**src/rtl/logicap_pkg.sv**
```systemverilog
`default_nettype none
// ============================================================================
// Module      : logicap_pkg
// Description : Shared state encoding and default widths for the capture path.
// Revision    : 1.0 - initial release
// ============================================================================
package logicap_pkg;

    localparam int SADDR_W = 24;
    localparam int TMO_W   = 32;

    typedef enum logic [2:0] {
        ST_IDLE      = 3'd0,
        ST_ARM       = 3'd1,
        ST_WAIT_TRIG = 3'd2,
        ST_WAIT_DONE = 3'd3,
        ST_DRAIN     = 3'd4,
        ST_ABORT     = 3'd5,
        ST_FINISH    = 3'd6
    } state_t;

endpackage : logicap_pkg
`default_nettype wire

```
**src/rtl/capture_sequencer_sat_counter.sv**
```systemverilog
`default_nettype none
// ============================================================================
// Module      : sat_counter
// Description : Up-counter with synchronous clear that sticks at all-ones.
// Revision    : 1.0 - initial release
// ============================================================================
module sat_counter #(
    parameter int WIDTH = 8
) (
    input  logic             clk,
    input  logic             reset_n,
    input  logic             clr,
    input  logic             en,
    output logic [WIDTH-1:0] count
);

    logic [WIDTH-1:0] r_count;

    // Clear has priority so a new run always starts from zero.
    always_ff @(posedge clk or negedge reset_n) begin
        if (!reset_n) begin
            r_count <= '0;
        end else if (clr) begin
            r_count <= '0;
        end else if (en && (r_count != '1)) begin
            r_count <= r_count + WIDTH'(1);
        end
    end

    assign count = r_count;

endmodule : sat_counter
`default_nettype wire

```
**src/rtl/capture_sequencer.sv**
```systemverilog
`default_nettype none
// ============================================================================
// Module      : capture_sequencer
// Description : Run controller for one acquisition: arm, trigger supervision,
//               done wait, DMA drain accounting, status and completion irq.
// Revision    : 1.0 - initial release
// ============================================================================
module capture_sequencer
    import logicap_pkg::*;
#(
    parameter int SADDR_W = logicap_pkg::SADDR_W,
    parameter int TMO_W   = logicap_pkg::TMO_W
) (
    input  logic               clk,
    input  logic               reset_n,
    input  logic               start,
    input  logic               stop,
    input  logic [TMO_W-1:0]   trig_timeout,
    input  logic [SADDR_W-1:0] buffer_size,
    output logic               cap_arm,
    output logic               cap_abort,
    input  logic               cap_ready,
    input  logic               cap_armed,
    input  logic               cap_triggered,
    input  logic               cap_done,
    input  logic [SADDR_W-1:0] cap_trigger_pos,
    input  logic               dma_valid,
    input  logic               dma_ready,
    input  logic               dma_last,
    output logic               busy,
    output logic [2:0]         state,
    output logic               irq,
    output logic [SADDR_W-1:0] trigger_pos,
    output logic [SADDR_W-1:0] beat_count,
    output logic               st_timeout,
    output logic               st_aborted,
    output logic               st_len_err,
    output logic               st_start_err
);

    state_t             r_state;
    state_t             w_state_nxt;
    logic [SADDR_W-1:0] r_exp_len;
    logic [SADDR_W-1:0] r_trigger_pos;
    logic               r_cap_arm;
    logic               r_cap_abort;
    logic               r_irq;
    logic               r_busy;
    logic               r_st_timeout;
    logic               r_st_aborted;
    logic               r_st_len_err;
    logic               r_st_start_err;

    logic               w_accept;
    logic               w_start_err_set;
    logic               w_timeout_set;
    logic               w_aborted_set;
    logic               w_len_err_set;
    logic               w_tp_latch;
    logic               w_beat;
    logic               w_reach;
    logic               w_exp_zero;
    logic               w_tmo_hit;
    logic [SADDR_W:0]   w_cnt_inc;
    logic [SADDR_W-1:0] w_beat_cnt;
    logic [TMO_W-1:0]   w_tmo_cnt;

    always_comb begin
        w_state_nxt     = r_state;
        w_accept        = 1'b0;
        w_start_err_set = 1'b0;
        w_timeout_set   = 1'b0;
        w_aborted_set   = 1'b0;
        w_len_err_set   = 1'b0;
        w_tp_latch      = 1'b0;
        w_beat          = dma_valid && dma_ready;
        // One extra bit so a saturated count can never alias onto exp_len.
        w_cnt_inc       = {1'b0, w_beat_cnt} + {{SADDR_W{1'b0}}, 1'b1};
        w_reach         = (w_cnt_inc == {1'b0, r_exp_len});
        w_exp_zero      = (r_exp_len == '0);
        w_tmo_hit       = (trig_timeout != '0) && (w_tmo_cnt == (trig_timeout - TMO_W'(1)));

        case (r_state)
            ST_IDLE: begin
                if (start) begin
                    if (cap_ready) begin
                        w_accept    = 1'b1;
                        w_state_nxt = ST_ARM;
                    end else begin
                        w_start_err_set = 1'b1;
                    end
                end
            end
            ST_ARM: begin
                if (stop) begin
                    w_aborted_set = 1'b1;
                    w_state_nxt   = ST_ABORT;
                end else if (cap_armed) begin
                    w_state_nxt = ST_WAIT_TRIG;
                end
            end
            ST_WAIT_TRIG: begin
                // Priority: stop, then trigger, then timeout expiry.
                if (stop) begin
                    w_aborted_set = 1'b1;
                    w_state_nxt   = ST_ABORT;
                end else if (cap_triggered) begin
                    w_state_nxt = ST_WAIT_DONE;
                end else if (w_tmo_hit) begin
                    w_timeout_set = 1'b1;
                    w_state_nxt   = ST_ABORT;
                end
            end
            ST_WAIT_DONE: begin
                if (stop) begin
                    w_aborted_set = 1'b1;
                    w_state_nxt   = ST_ABORT;
                end else if (cap_done) begin
                    w_tp_latch  = 1'b1;
                    w_state_nxt = ST_DRAIN;
                end
            end
            ST_DRAIN: begin
                if (w_beat && (dma_last || w_reach || w_exp_zero)) begin
                    w_len_err_set = (dma_last && !w_reach) || (!dma_last && w_reach) || w_exp_zero;
                    w_state_nxt   = ST_FINISH;
                end
            end
            ST_ABORT: begin
                if (cap_ready) begin
                    w_state_nxt = ST_FINISH;
                end
            end
            ST_FINISH: begin
                w_state_nxt = ST_IDLE;
            end
            default: begin
                w_state_nxt = ST_IDLE;
            end
        endcase
    end

    always_ff @(posedge clk or negedge reset_n) begin
        if (!reset_n) begin
            r_state        <= ST_IDLE;
            r_exp_len      <= '0;
            r_trigger_pos  <= '0;
            r_cap_arm      <= 1'b0;
            r_cap_abort    <= 1'b0;
            r_irq          <= 1'b0;
            r_busy         <= 1'b0;
            r_st_timeout   <= 1'b0;
            r_st_aborted   <= 1'b0;
            r_st_len_err   <= 1'b0;
            r_st_start_err <= 1'b0;
        end else begin
            r_state     <= w_state_nxt;
            r_cap_arm   <= w_accept;
            r_cap_abort <= (w_state_nxt == ST_ABORT) && (r_state != ST_ABORT);
            r_irq       <= (w_state_nxt == ST_FINISH);
            r_busy      <= (w_state_nxt != ST_IDLE);
            if (w_accept) begin
                r_exp_len      <= buffer_size;
                r_st_timeout   <= 1'b0;
                r_st_aborted   <= 1'b0;
                r_st_len_err   <= 1'b0;
                r_st_start_err <= 1'b0;
            end else begin
                if (w_timeout_set)   r_st_timeout   <= 1'b1;
                if (w_aborted_set)   r_st_aborted   <= 1'b1;
                if (w_len_err_set)   r_st_len_err   <= 1'b1;
                if (w_start_err_set) r_st_start_err <= 1'b1;
            end
            if (w_tp_latch) begin
                r_trigger_pos <= cap_trigger_pos;
            end
        end
    end

    sat_counter #(
        .WIDTH (SADDR_W)
    ) u_beat_cnt (
        .clk     (clk),
        .reset_n (reset_n),
        .clr     (w_accept),
        .en      ((r_state == ST_DRAIN) && w_beat),
        .count   (w_beat_cnt)
    );

    sat_counter #(
        .WIDTH (TMO_W)
    ) u_tmo_cnt (
        .clk     (clk),
        .reset_n (reset_n),
        .clr     (w_accept),
        .en      (r_state == ST_WAIT_TRIG),
        .count   (w_tmo_cnt)
    );

    assign cap_arm      = r_cap_arm;
    assign cap_abort    = r_cap_abort;
    assign busy         = r_busy;
    assign state        = r_state;
    assign irq          = r_irq;
    assign trigger_pos  = r_trigger_pos;
    assign beat_count   = w_beat_cnt;
    assign st_timeout   = r_st_timeout;
    assign st_aborted   = r_st_aborted;
    assign st_len_err   = r_st_len_err;
    assign st_start_err = r_st_start_err;

endmodule : capture_sequencer
`default_nettype wire

```
**config.mk**
```make
export PLATFORM = ihp-sg13g2
export DESIGN_NAME = capture_sequencer
export DESIGN_NICKNAME = d
export VERILOG_FILES = /design/src/rtl/logicap_pkg.sv /design/src/rtl/capture_sequencer_sat_counter.sv /design/src/rtl/capture_sequencer.sv
export SDC_FILE = /design/constraint.sdc
export NUM_CORES = 1
export LEC_CHECK = 0
export BUFFER_PORTS_ARGS = -buffer_cell sg13g2_buf_2
export CAP_MARGIN = 20
export CORE_ASPECT_RATIO = 0.7
export CORE_MARGIN = 24
export CORE_UTILIZATION = 55
export DETAILED_ROUTE_END_ITERATION = 10
export PLACE_DENSITY = 0.78
export RECOVER_POWER = 100
export SLEW_MARGIN = 40
export SYNTH_ARGS = -nofsm -noshare
export SYNTH_HDL_FRONTEND = slang
export SYNTH_HIERARCHICAL = 1
export SYNTH_SLANG_ARGS = --single-unit
```
**constraint.sdc**
```tcl
create_clock -name clk -period 2.23 [get_ports clk]
set_input_delay 0.1115 -clock clk [delete_from_list [all_inputs] [get_ports clk]]
set_output_delay 0.1115 -clock clk [all_outputs]
set_load 0.01 [all_outputs]
```
# Word level (Yosys, flattened, before mapping)

Index checks and enable logic that the tools add are counted.

Output and inout bits: 59
Word-level logic and storage cells: 96
Bits in registers: 115
Input port bits: 91

Eq/ne operators: 12
$add $sub $neg: 4
Reductions and logical operators: 26
Multiplexer cells: 41

Operators by type and width:

| cell                                                                  | count |
|---|---|
| 32-bit 2-to-1 mux                                                     | 2 |
| 24-bit 2-to-1 mux                                                     | 2 |
| 3-bit 2-to-1 mux                                                      | 11 |
| 32-bit by 1-bit adder with 32-bit output (second input constant)      | 1 |
| 32-bit == test                                                        | 1 |
| 32-bit inequality test (second input constant)                        | 1 |
| 32-bit nonzero test                                                   | 1 |
| 32-bit by 1-bit subtractor with 32-bit output (second input constant) | 1 |
| 24-bit by 1-bit adder with 25-bit output (second input constant)      | 1 |
| 25-bit by 24-bit == test with 1-bit output                            | 1 |
| 1-bit 2-to-1 mux                                                      | 25 |
| 24-bit by 1-bit adder with 24-bit output (second input constant)      | 1 |
| 24-bit logical NOT                                                    | 1 |
| 24-bit inequality test (second input constant)                        | 1 |
| 3-bit one-hot mux with 6 select lines                                 | 1 |
| 3-bit == test (second input constant)                                 | 4 |
| 2-bit nonzero test                                                    | 6 |
| 1-bit logical AND                                                     | 9 |
| 3-bit by 2-bit == test with 1-bit output (second input constant)      | 2 |
| 1-bit logical OR                                                      | 4 |
| 3-bit by 1-bit == test with 1-bit output (second input constant)      | 1 |
| 3-bit logical NOT                                                     | 1 |
| 3-bit inequality test (second input constant)                         | 1 |
| 3-bit nonzero test                                                    | 1 |
| other kinds (2)                                                       | 3 |

# Logic depth before layout (Yosys ltp)

Gate-level depths: netlist of the first run.

Depth after elaboration: 10
Depth in mapped cells: 11
Mapped depth without buffers: 9

# By module

Netlist of the first run, hierarchy kept.

By module, submodules not included:

| module                   | cells an instance | seq. area each (µm²) | area each (µm²) | times used |
|---|---|---|---|---|
| capture_sequencer        | 532               | 2,890.3              | 8,119.1         | 1 |
| sat_counter (u_tmo_cnt)  | 190               | 1,567.6              | 3,155.2         | 1 |
| sat_counter (u_beat_cnt) | 136               | 1,175.7              | 2,329.7         | 1 |

# Worst setup path after synthesis of the first run

No wires, ideal clock.

Path kind: input port to flip-flop
From: input trig_timeout[12]
To: register r_st_timeout, in the netlist st_timeout
Path slack: 450 ps
Required time: 2,113 ps
Arrival time: 1,662 ps
Library setup time: 117 ps
Buffers on the path: 2
Cell stages on the path: 11
Path through: buf_4 > nor4_1 > nand4_1 > buf_4 > nor4_2 > xnor2_1 > a221oi_1 > or2_1 > or4_1 > nor4_1 > a21o_1

Longest elaborated chain between the ends: 8
Elaborated cells between the ends (all ways): 9
Those cells by class: add/sub: 1; eq/ne: 1; mux: 4; reduce/logical: 3

RTL lines:

| element                                       | line                     | source |
|---|---|---|
| from (decl)                                   | capture_sequencer.sv:18  | `input logic [TMO_W-1:0] trig_timeout,` |
| 32-bit by 1-bit subtractor with 32-bit output | capture_sequencer.sv:81  | `w_tmo_hit = (trig_timeout != '0) && (w_tmo_cnt == (trig_timeout - TMO_W'(1)));` |
| 32-bit == test                                | capture_sequencer.sv:81  |  |
| 1-bit logical AND *                           | capture_sequencer.sv:81  |  |
| 1-bit 2-to-1 mux *                            | capture_sequencer.sv:109 | `end else if (w_tmo_hit) begin` |
| 1-bit 2-to-1 mux *                            | capture_sequencer.sv:107 | `end else if (cap_triggered) begin` |
| 1-bit 2-to-1 mux *                            | capture_sequencer.sv:104 | `if (stop) begin` |
| 1-bit 2-to-1 mux *                            | capture_sequencer.sv:83  | `case (r_state)` |
| 2-bit nonzero test (no source line) *         | n/a                      |  |
| to (signal assigned)                          | capture_sequencer.sv:152 | `r_st_timeout <= 1'b0;` |
| to (signal assigned)                          | capture_sequencer.sv:164 | `r_st_timeout <= 1'b0;` |
| to (signal assigned)                          | capture_sequencer.sv:169 | `if (w_timeout_set) r_st_timeout <= 1'b1;` |
| to (decl)                                     | capture_sequencer.sv:49  | `logic r_st_timeout;` |

Every way passes the cells marked *; elsewhere a longest branch is shown, timed or not.
A chain may end at the register's enable or synchronous reset.

# Worst setup path in the final report of the first run

From: register u_beat_cnt.r_count[3], in the netlist u_beat_cnt/count[3]
To: register r_st_len_err, in the netlist st_len_err

Longest elaborated chain between the ends: 9
Elaborated cells between the ends (all ways): 13
Those cells by class: add/sub: 1; eq/ne: 1; mux: 2; reduce/logical: 9

RTL lines:

| element                                      | line                                | source |
|---|---|---|
| from (decl)                                  | capture_sequencer_sat_counter.sv:17 | `logic [WIDTH-1:0] r_count;` |
| from (signal assigned)                       | capture_sequencer_sat_counter.sv:26 | `r_count <= r_count + WIDTH'(1);` |
| 24-bit by 1-bit adder with 25-bit output *   | capture_sequencer.sv:78             | `w_cnt_inc = {1'b0, w_beat_cnt} + {{SADDR_W{1'b0}}, 1'b1};` |
| 25-bit by 24-bit == test with 1-bit output * | capture_sequencer.sv:79             | `w_reach = (w_cnt_inc == {1'b0, r_exp_len});` |
| 1-bit logical NOT                            | capture_sequencer.sv:125            | `w_len_err_set = (dma_last && !w_reach) \|\| (!dma_last && w_reach) \|\| w_exp_zero;` |
| 1-bit logical AND                            | capture_sequencer.sv:125            |  |
| 1-bit logical OR (2 in a row)                | capture_sequencer.sv:125            |  |
| 1-bit 2-to-1 mux *                           | capture_sequencer.sv:124            | `if (w_beat && (dma_last \|\| w_reach \|\| w_exp_zero)) begin` |
| 1-bit 2-to-1 mux *                           | capture_sequencer.sv:83             |  |
| 2-bit nonzero test (no source line) *        | n/a                                 |  |
| to (signal assigned)                         | capture_sequencer.sv:154            | `r_st_len_err <= 1'b0;` |
| to (signal assigned)                         | capture_sequencer.sv:166            | `r_st_len_err <= 1'b0;` |
| to (signal assigned)                         | capture_sequencer.sv:171            | `if (w_len_err_set) r_st_len_err <= 1'b1;` |
| to (decl)                                    | capture_sequencer.sv:51             | `logic r_st_len_err;` |

Marks and branches as above.

==> results of run 1 <==
-- through the flow --
step / power (W) / utilization / hold WS [ps]
6_report: 0.00858 / 0.720 / 40.3
3_3_place_gp: 0.00552 / 0.628 / 277
5_1_grt: 0.00892 / 0.720 / 31.1
2_1_floorplan: 0.00491 / - / 207
3_5_place_dp: 0.00556 / 0.628 / 276
4_1_cts: 0.00860 / 0.727 / 27.8
-- cells in the final DEF (no fill, tap or decap) --
cell type / instances
a21o_1: 7
a21o_2: 1
a21oi_1: 42
a221oi_1: 7
a22oi_1: 10
and2_1: 15
and3_1: 12
and4_1: 27
buf_1: 132
buf_16: 16
buf_2: 90
buf_8: 33
dfrbpq_1: 115
dlygate4sd3_1: 50
inv_1: 55
mux2_1: 61
nand2_1: 47
nand2b_1: 12
nand3_1: 35
nand3b_1: 7
nand4_1: 38
nor2_1: 65
nor2b_1: 39
nor3_1: 51
nor4_1: 36
nor4_2: 4
o21ai_1: 41
or2_1: 13
or2_2: 1
or3_1: 16
or4_1: 7
xnor2_1: 47
xor2_1: 23
-- power by group through the flow --
stage / Clock, W / Sequential [W] / Combinational (W)
global route: 0.00310 / 0.00406 / 0.00175
detailed placement: 0 / 0.00401 / 0.00155
finish: 0.00297 / 0.00400 / 0.00161
global placement: 0 / 0.00401 / 0.00152
floorplan: 0 / 0.00392 / 0.000988
CTS: 0.00298 / 0.00399 / 0.00162
-- per-layer routing --
metal   vias up  GRT usage
Metal1     3761          -
Metal2     3483      0.251
Metal3      212      0.193
Metal4        0    0.00190
Metal5        -          0
-- what timing repair did --
item / in CTS / in global routing
endpoints found under the setup margin: 0 / 0
hold buffers: 50 / 0
endpoints found under the hold margin: 50 / 0
-- worst max-delay path, delay by kind of cell (launching register included) --
kind            cells  cell delay (ps)
simple gates        5             1060
flops               1              280
compound gates      2              220
xor+xnor            1              190
mux                 1              160
-- how the worst max path moves through the flow --
stage                                  end  slack [ps]  cells past startpoint
finish              st_len_err$_DFFE_PN0P_         200                      9
global route        st_len_err$_DFFE_PN0P_          60                      9
CTS                 st_len_err$_DFFE_PN0P_         240                      9
detailed placement  st_timeout$_DFFE_PN0P_          80                     11
global placement       cap_abort$_DFF_PN0_         180                     11
floorplan           st_timeout$_DFFE_PN0P_         450                     11
-- registers in the layout (all words and copies together) (netlist names) --
signal	flops
cap_abort	1
st_start_err	1
cap_arm	1
busy	1
st_aborted	1
st_len_err	1
state	3
st_timeout	1
irq	1
u_tmo_cnt/count	32
trigger_pos	24
u_beat_cnt/count	24
r_exp_len	24
-- cells by family after synthesis --
| family | count (synthesis) |
|---|---|
| XOR/XNOR | 70 |
| AND/OR/NAND/NOR | 425 |
| multiplexers | 61 |
| flip-flops | 115 |
| buffers and inverters | 79 |
| AO/OA/AOI/OAI | 108 |
-- final cells by class --
type,instances,area (um2)
Multi-Input combinational cell,664,7340
Fill cell,1099,6750
Sequential cell,115,5630
Timing Repair Buffer,272,2590
Clock buffer,49,1500
Inverter,42,229
Clock inverter,13,70.8
==> impl_metrics.toml, run 1 <==
[status]
status = "finished, violations left"
violations = "max-fanout violations"

[floorplan]
dieWidth_um = 236
core_mm2 = 0.0241
rows = 34
ios = 150
start_util = 0.564
taps = 0
die_h_um = 180
die_area_mm2 = 0.0424

[timing]
rsz0062_at_grt = "no"
finalWorstSetupSlack_ps = 202
worst_slew_pin_slew_ps = 482
fin_tns_setup_ps = 0
max_freq_ghz = 0.493
setup-violations-final = 0
min_period_over_period = 0.909
min_period_ps = 2030
maxSlewHeadroom = 0.808
hold_viol = 0
drv_slew = 0
fanout_violations = 1
finClkSkew_ps = 7.56

[power]
power_density_mw_per_mm2 = 494
p_int_w = 0.00652
leakagePower_nw = 545
clkPwrFrac = 0.346
pwr-share-seq = 0.466
comb_power_share = 0.188
ir_drop_mv = 11.1
p_sw_w = 0.00206
swShare = 0.240

[critical_path]
cp_cell_sequence = "nand4_1, nor3_1, xnor2_1, a21o_1, a21oi_1, nor3_1, nand3_1, mux2_1, nor2_1"
endpoint_kind = "flip-flop"
critPathKind = "flip-flop to flip-flop"
startpoint_type = "flip-flop"
ff2ff_path_depth = 9
worstPathRequired_ps = 2470
cp_max_fo = 8
cp_slowest_stage_delay_ps = 450
arrival_ps = 2270
startpoint = "u_beat_cnt/count[3]$_DFFE_PN0P_"
timing.rr.start = "u_beat_cnt/count[3]$_DFFE_PN0P_"
worstReg2RegEnd = "st_len_err$_DFFE_PN0P_"
crit_slowest_cell = "nor3_1"
timing.critical_path.mode_cell = "nor3_1"
ff2ff_setup_slack_ps = 200

[detailed_routing]
vias = 7456
antenna_left = 0
metal3_length_um = 17200
drt_iter0_drc = 351
wl_metal4_um = 1120
vias_per_cell = 6.46
top_layer_used = "Metal4"
drcViolationCount = 0
route.final.wire_length_um = 35100
drtPass1Iterations = 4
post_drt_wl_per_cell_um = 30.4
wl_metal2_um = 16700

[cts]
cts.clk_slew.worst_paths_ps = 20
cts_setup_buffers = 0
worstSkewPairLatency_ps = 370
clock-sinks = 115
tritoncts = "built"
postCtsResizedCells = 0
clockBufferDepth = 3
root_buffer = "buf_8"
cts_inserted_buffers = 49
h-tree-depth = 5

[place]
dp_hpwl_um = 25800
gp_congestion = 0.597
io_buffers = 149
placed_cells = 1043
dpl_cell_area_mm2 = 0.0151
pre_cts_slack_ps = 81.0

[global_route]
grt_pass1_wl_um = 53300
grt_overflow = 0
grt_pass1_vias = 7654
grt.total_usage = 0.110
grt_max_degree = 17
antenna_found_initial = 0

[yosys]
synthMuxAreaShare = 0.0814
yosys.area.top_type = "dfrbpq_1"
yosys.area_share.simple = 0.309
synth_xor_area_frac = 0.0747
syn-num-nets = 949
synth_area_mm2 = 0.0136
synth_seq_cells = 115
ys.flop_type = "dfrbpq_1"
netlist_top_cells_area = "dfrbpq_1 (41%), mux2_1 (8.1%), xnor2_1 (5.0%), nor2_1 (3.5%), nor3_1 (3.3%)"
synth_compound_area_frac = 0.0784
synth-seq-area-share = 0.414
synthCells = 858
yosysMostFrequentCell = "dfrbpq_1"
avgSynthCellArea_um2 = 15.9
synth_comb_area_leader = "simple AND/OR/NAND/NOR gates"
synth_commonest_cells = "dfrbpq_1 (115), nor2_1 (65), mux2_1 (61)"
yosys.area.top_type_share = 0.414
yosysUniqueCellTypes = 33
synth_warnings = 5

[finish]
post-route-cell-area_mm2 = 0.0174
final_net_count = 1235
antenna_cells = 0
final_cells = 1155
drive_gt1_frac = 0.126
area_growth_pct = 27.7

[flow_run]
cap_violations = 0

[min_path]
hp-start = "dma_last"
min_path_cells = 3
min_path_type = "primary input to flip-flop"
holdPathEnd = "irq$_DFF_PN0_"
Power figures use the tool's default switching activity.
==> run 2: changes to the inputs <==
--- a/config.mk
+++ b/config.mk
@@ -8,7 +8,6 @@
 export BUFFER_PORTS_ARGS = -buffer_cell sg13g2_buf_2
 export CAP_MARGIN = 20
 export CORE_ASPECT_RATIO = 0.7
-export CORE_MARGIN = 24
 export CORE_UTILIZATION = 55
 export DETAILED_ROUTE_END_ITERATION = 10
 export PLACE_DENSITY = 0.78
==> impl_metrics.toml, run 2 (synthesis results as in run 1) <==
[status]
status = "finished, violations left"
violations = "max-fanout violations"

[critical_path]
cp_slowest_stage_delay_ps = 280
worstReg2RegEnd = "st_len_err$_DFFE_PN0P_"
cp_max_fo = 8
timing.rr.start = "u_beat_cnt/count[3]$_DFFE_PN0P_"
crit_slowest_cell = "dfrbpq_1"
ff2ff_path_depth = 9
startpoint_type = "flip-flop"
timing.critical_path.mode_cell = "and4_1"
ff2ff_setup_slack_ps = 190
worstPathRequired_ps = 2470
arrival_ps = 2280
cp_cell_sequence = "and4_1, nand4_1, nor3_2, xnor2_1, and4_1, and4_1, nand3_1, mux2_1, nor2_1"
endpoint_kind = "flip-flop"
critPathKind = "flip-flop to flip-flop"

[floorplan]
die_area_mm2 = 0.0371
start_util = 0.564
die_h_um = 167
taps = 0
rows = 34
core_mm2 = 0.0241
dieWidth_um = 223
ios = 150

[timing]
maxSlewHeadroom = 0.823
worst_slew_pin_slew_ps = 445
fin_hold_ws_ps = 58.9
max_freq_ghz = 0.489
setup-violations-final = 0
fin_tns_setup_ps = 0
drv_slew = 0
hold_viol = 0
finClkSkew_ps = 8.96
fanout_violations = 1
min_period_over_period = 0.916
min_period_ps = 2040
rsz0062_at_grt = "no"

[cts]
clockBufferDepth = 3
cts_setup_buffers = 0
h-tree-depth = 5
cts_inserted_buffers = 49
tritoncts = "built"
root_buffer = "buf_8"
cts.clk_slew.worst_paths_ps = 30
clock-sinks = 115
worstSkewPairLatency_ps = 360

[detailed_routing]
route.final.wire_length_um = 33700
vias = 7509
top_layer_used = "Metal5"
wl_metal4_um = 1070
antenna_left = 0
metal3_length_um = 16800
drt_iter0_drc = 521
drcViolationCount = 0
post_drt_wl_per_cell_um = 29.3
drtPass1Iterations = 4
vias_per_cell = 6.52
wl_metal2_um = 15800

[finish]
final-seq-area_mm2 = 0.00563
drive_gt1_frac = 0.128
final_net_count = 1231
fillers = 1088
final_common_cell = "buf_1"
antenna_cells = 0
layout_common_cells = "buf_1 (129), dfrbpq_1 (115), buf_2 (89), nor2_1 (65), mux2_1 (61)"
largest_reg_flops = 32
post-route-util = 0.720
multi_input_area_mm2 = 0.00737
area_growth_pct = 27.7

[min_path]
min_path_type = "primary input to flip-flop"
holdPathEnd = "irq$_DFF_PN0_"
min_path_cells = 3
hp-start = "dma_last"

[flow_run]
cap_violations = 0

[global_route]
grt_overflow = 0
grt_pass1_vias = 7770
grt_max_degree = 17
grt_pass1_wl_um = 52400
antenna_found_initial = 0
grt.total_usage = 0.120

[power]
power_density_mw_per_mm2 = 496
ir_drop_mv = 20.5
leakagePower_nw = 548

[place]
dp_hpwl_um = 24800
io_buffers = 149
gp_congestion = 0.594
run 2: cell count changes in the layout (fill, tap and decap cells not counted):
| cell | before | now |
|---|---|---|
| nor3_1 | 51 | 50 |
| nor4_2 | 4 | 6 |
| nor4_1 | 36 | 34 |
| buf_1 | 132 | 129 |
| nor3_2 | 0 | 1 |
| buf_2 | 90 | 89 |
run 2: stage by stage:
| stage | setup slack [ps] | area [um2] | cells | total power (W) |
|---|---|---|---|---|
| 3_5_place_dp | 22.7 | 15100 | 1039 | 0.00555 |
| 6_report | 186 | 17400 | 1151 | 0.00861 |
| 5_1_grt | 74.3 | 17400 | 1151 | 0.00896 |
| 4_1_cts | 140 | 17500 | 1151 | 0.00860 |
| 3_3_place_gp | 183 | 15100 | 1039 | 0.00551 |
| 2_1_floorplan | 450 | 13600 | 858 | 0.00491 |
run 2: worst max-delay path: cells and delay by family, from the launching register on:
kind,cells,cell delay (ps)
xor gates and xnor gates,1,140
DFF,1,280
muxes,1,170
and+or+nand+nor,7,1330
run 2: final cells by class:
class | instances | area share
Multi-Input combinational cell | 664 | 0.424
Sequential cell | 115 | 0.324
Timing Repair Buffer | 268 | 0.147
Clock buffer | 49 | 0.0866
Inverter | 42 | 0.0132
Clock inverter | 13 | 0.00407
run 2: what timing repair did:
item	in CTS	in global routing
gates resized for setup	0	1
setup endpoints to repair	0	1
hold buffers	50	0
hold endpoints to repair	50	0
run 2: worst max-delay path by stage:
stage,from,end,slack [ps],cells after the start
2_1_floorplan,trig_timeout[12],st_timeout$_DFFE_PN0P_,450,11
3_3_place_gp,trig_timeout[15],cap_abort$_DFF_PN0_,180,11
3_5_place_dp,trig_timeout[15],st_timeout$_DFFE_PN0P_,20,11
4_1_cts,u_beat_cnt/count[3]$_DFFE_PN0P_,st_len_err$_DFFE_PN0P_,140,9
5_1_grt,u_beat_cnt/count[3]$_DFFE_PN0P_,st_len_err$_DFFE_PN0P_,70,9
6_report,u_beat_cnt/count[3]$_DFFE_PN0P_,st_len_err$_DFFE_PN0P_,190,9
run 2: power by group:
part,switching (W),total [W],internal (W)
logic,0.000802,0.00160,0.000801
clock network,0.000865,0.00300,0.00214
registers,0.000419,0.00400,0.00358
total,0.00209,0.00861,0.00652
run 2: layer usage:
metal | vias up | track usage
Metal3 | 256 | 0.220
Metal5 | - | 0
Metal2 | 3492 | 0.262
Metal4 | 8 | 0.00174
Metal1 | 3753 | -
==> run 3: changes to the inputs <==
--- a/config.mk
+++ b/config.mk
@@ -5,6 +5,7 @@
 export SDC_FILE = /design/constraint.sdc
 export NUM_CORES = 1
 export LEC_CHECK = 0
+export ABC_AREA = 1
 export BUFFER_PORTS_ARGS = -buffer_cell sg13g2_buf_2
 export CAP_MARGIN = 20
 export CORE_ASPECT_RATIO = 0.7
==> impl_metrics.toml, run 3 <==
[cts]
cts_inserted_buffers = 49
cts.clk_slew.worst_paths_ps = 20
clockBufferDepth = 3
root_buffer = "buf_8"
worstSkewPairLatency_ps = 360
tritoncts = "built"
h-tree-depth = 5
clock-sinks = 115

[critical_path]
startpoint = "u_tmo_cnt/count[0]$_DFFE_PN0P_"
timing.rr.start = "u_tmo_cnt/count[0]$_DFFE_PN0P_"
timing.critical_path.mode_cell = "nor3_2"
ff2ff_setup_slack_ps = -650
ff2ff_path_depth = 20
cp_max_fo = 6
worstReg2RegEnd = "u_tmo_cnt/count[6]$_DFFE_PN0P_"
startpoint_type = "flip-flop"
crit_slowest_cell = "nand4_1"
arrival_ps = 3110
cp_cell_sequence = "nand2_2, nor3_2, nand4_1, nor3_2, nand4_1, buf_2, nor3_2, nand4_1, nor3_2, nand4_1, nor3_2, nand4_1, nor3_2, nand3_1, nand2_2, nand2_2, buf_8, buf_16, nand2_2, nand2_1"
critPathKind = "flip-flop to flip-flop"
cp_slowest_stage_delay_ps = 200
endpoint_kind = "flip-flop"
crit_end = "u_tmo_cnt/count[6]$_DFFE_PN0P_"
worstPathRequired_ps = 2460

[place]
io_buffers = 149
pre_cts_slack_ps = -314
placed_cells = 1320
gp_congestion = 0.578
dp_hpwl_um = 24300

[yosys]
yosysMostFrequentCell = "nand2_1"
yosys.area.top_type_share = 0.412
synthCells = 1035
yosysUniqueCellTypes = 26
synth_commonest_cells = "nand2_1 (285), dfrbpq_1 (115), inv_1 (115)"
synth-seq-area-share = 0.412
avgSynthCellArea_um2 = 13.2
syn-num-nets = 1126
yosys.area.top_type = "dfrbpq_1"
ys.flop_type = "dfrbpq_1"
synth_seq_cells = 115
synth_warnings = 5
netlist_top_cells_area = "dfrbpq_1 (41%), nand2_1 (15%), nand3_1 (7.0%), nor2_1 (4.9%), inv_1 (4.6%)"
synth_area_mm2 = 0.0137

[finish]
antenna_cells = 0
layout_common_cells = "buf_1 (268), nand2_1 (234), inv_1 (126), dfrbpq_1 (111), nand3_1 (105)"
final_net_count = 1591
final_cells = 1511
fillers = 969
area_growth_pct = 43.3
drive_gt1_frac = 0.197
largest_reg_flops = 32
final_common_cell = "buf_1"

[detailed_routing]
metal3_length_um = 15600
vias = 8632
drtPass1Iterations = 4
post_drt_wl_per_cell_um = 23.6
route.final.wire_length_um = 35700
top_layer_used = "Metal4"
wl_metal4_um = 1810
vias_per_cell = 5.71
wl_metal2_um = 18300
antenna_left = 0
drt_iter0_drc = 501
drcViolationCount = 0

[timing]
max_freq_ghz = 0.347
worst_slew_pin_slew_ps = 440
min_period_over_period = 1.29
hold_viol = 0
finClkSkew_ps = 5.93
rsz0062_at_grt = "yes"
min_period_ps = 2880
setup-violations-final = 39
fin_tns_setup_ps = -20800
fanout_violations = 1
drv_slew = 0
fin_hold_ws_ps = 43.5
maxSlewHeadroom = 0.825
finalWorstSetupSlack_ps = -654

[global_route]
grt_pass1_vias = 8570
grt_pass1_wl_um = 55400
grt.total_usage = 0.123
antenna_found_initial = 0
grt_max_degree = 17
grt_overflow = 0

[floorplan]
taps = 0
die_area_mm2 = 0.0373
core_mm2 = 0.0242
start_util = 0.566
die_h_um = 167
ios = 150
rows = 34
dieWidth_um = 223

[status]
violations = "max-fanout violations, negative setup slack"
status = "finished, violations left"

[power]
power_density_mw_per_mm2 = 478
p_total_w = 0.00937
ir_drop_mv = 16.7
leakagePower_nw = 452

[flow_run]
cap_violations = 0

[min_path]
min_path_type = "primary input to flip-flop"
==> run 3: cell types whose count changed in the layout (fill, tap and decap cells not counted), sizes merged, moves of 35 or more <==
cell and delta:
inv +76, nand2 +253, buf +174, nor4 -35, nand3 +70, mux2 -35
==> run 3: worst max-delay path, delay by kind of cell, from the launching register on <==
kind	cells	cell delay [ps]
simple gates	17	2260
flops	1	180
buf+inv	3	290
==> run 3: cell families (layout without fill, tap and decap cells) <==
family	after synthesis	count (layout)	synth area share
and+or+nand+nor	650	650	0.401
xor gates and xnor gates	57	57	0.0605
AOI/OAI and AO/OA	40	40	0.0273
DFF	115	115	0.412
buffers and inverters	147	623	0.0643
muxes	26	26	0.0345
==> run 3: where the power goes <==
| part | internal [W] | switching (W) |
|---|---|---|
| sequential | 0.00372 | 0.000317 |
| combinational | 0.00109 | 0.00125 |
| clock | 0.00214 | 0.000862 |
| total | 0.00695 | 0.00243 |
==> run 3: area by class of cell <==
type                    count  area, um2  share of cell area
clock inverters            13       70.8             0.00361
repair buffers            443       4270               0.218
clock buffers              49       1500              0.0767
flip-flops and latches    115       5640               0.288
inverters                 118        651              0.0332
multi-input cells         773       7460               0.381
==> run 3: routing by layer <==
metal,track usage,vias to the layer above
Metal5,0,-
Metal4,0.00212,0
Metal3,0.196,301
Metal2,0.306,3942
Metal1,-,4389
==> run 3: worst min path at each step <==
stage	start	end	depth (start not counted)
2_1_floorplan	reset_n	busy$_DFF_PN0_	0
3_3_place_gp	buffer_size[12]	r_exp_len[12]$_DFFE_PN0P_	3
3_5_place_dp	buffer_size[1]	r_exp_len[1]$_DFFE_PN0P_	3
4_1_cts	cap_triggered	st_timeout$_DFFE_PN0P_	4
5_1_grt	cap_triggered	st_timeout$_DFFE_PN0P_	4
6_report	cap_triggered	st_timeout$_DFFE_PN0P_	4
==> run 3: timing repair <==
| item | in CTS | in global routing |
|---|---|---|
| gates resized for setup | 25 | 70 |
| endpoints found under the hold margin | 51 | 0 |
| hold buffers | 51 | 0 |
| pin swaps | 18 | 29 |
| setup endpoints to repair | 37 | 61 |
| setup buffers | 70 | 23 |
==> run 3: metrics by stage <==
stage | cell area (um2) | utilization
after floorplan | 13800 | -
after global placement | 16100 | 0.667
after detailed placement | 16100 | 0.667
after CTS | 19200 | 0.792
after global routing | 19600 | 0.811
final | 19600 | 0.811
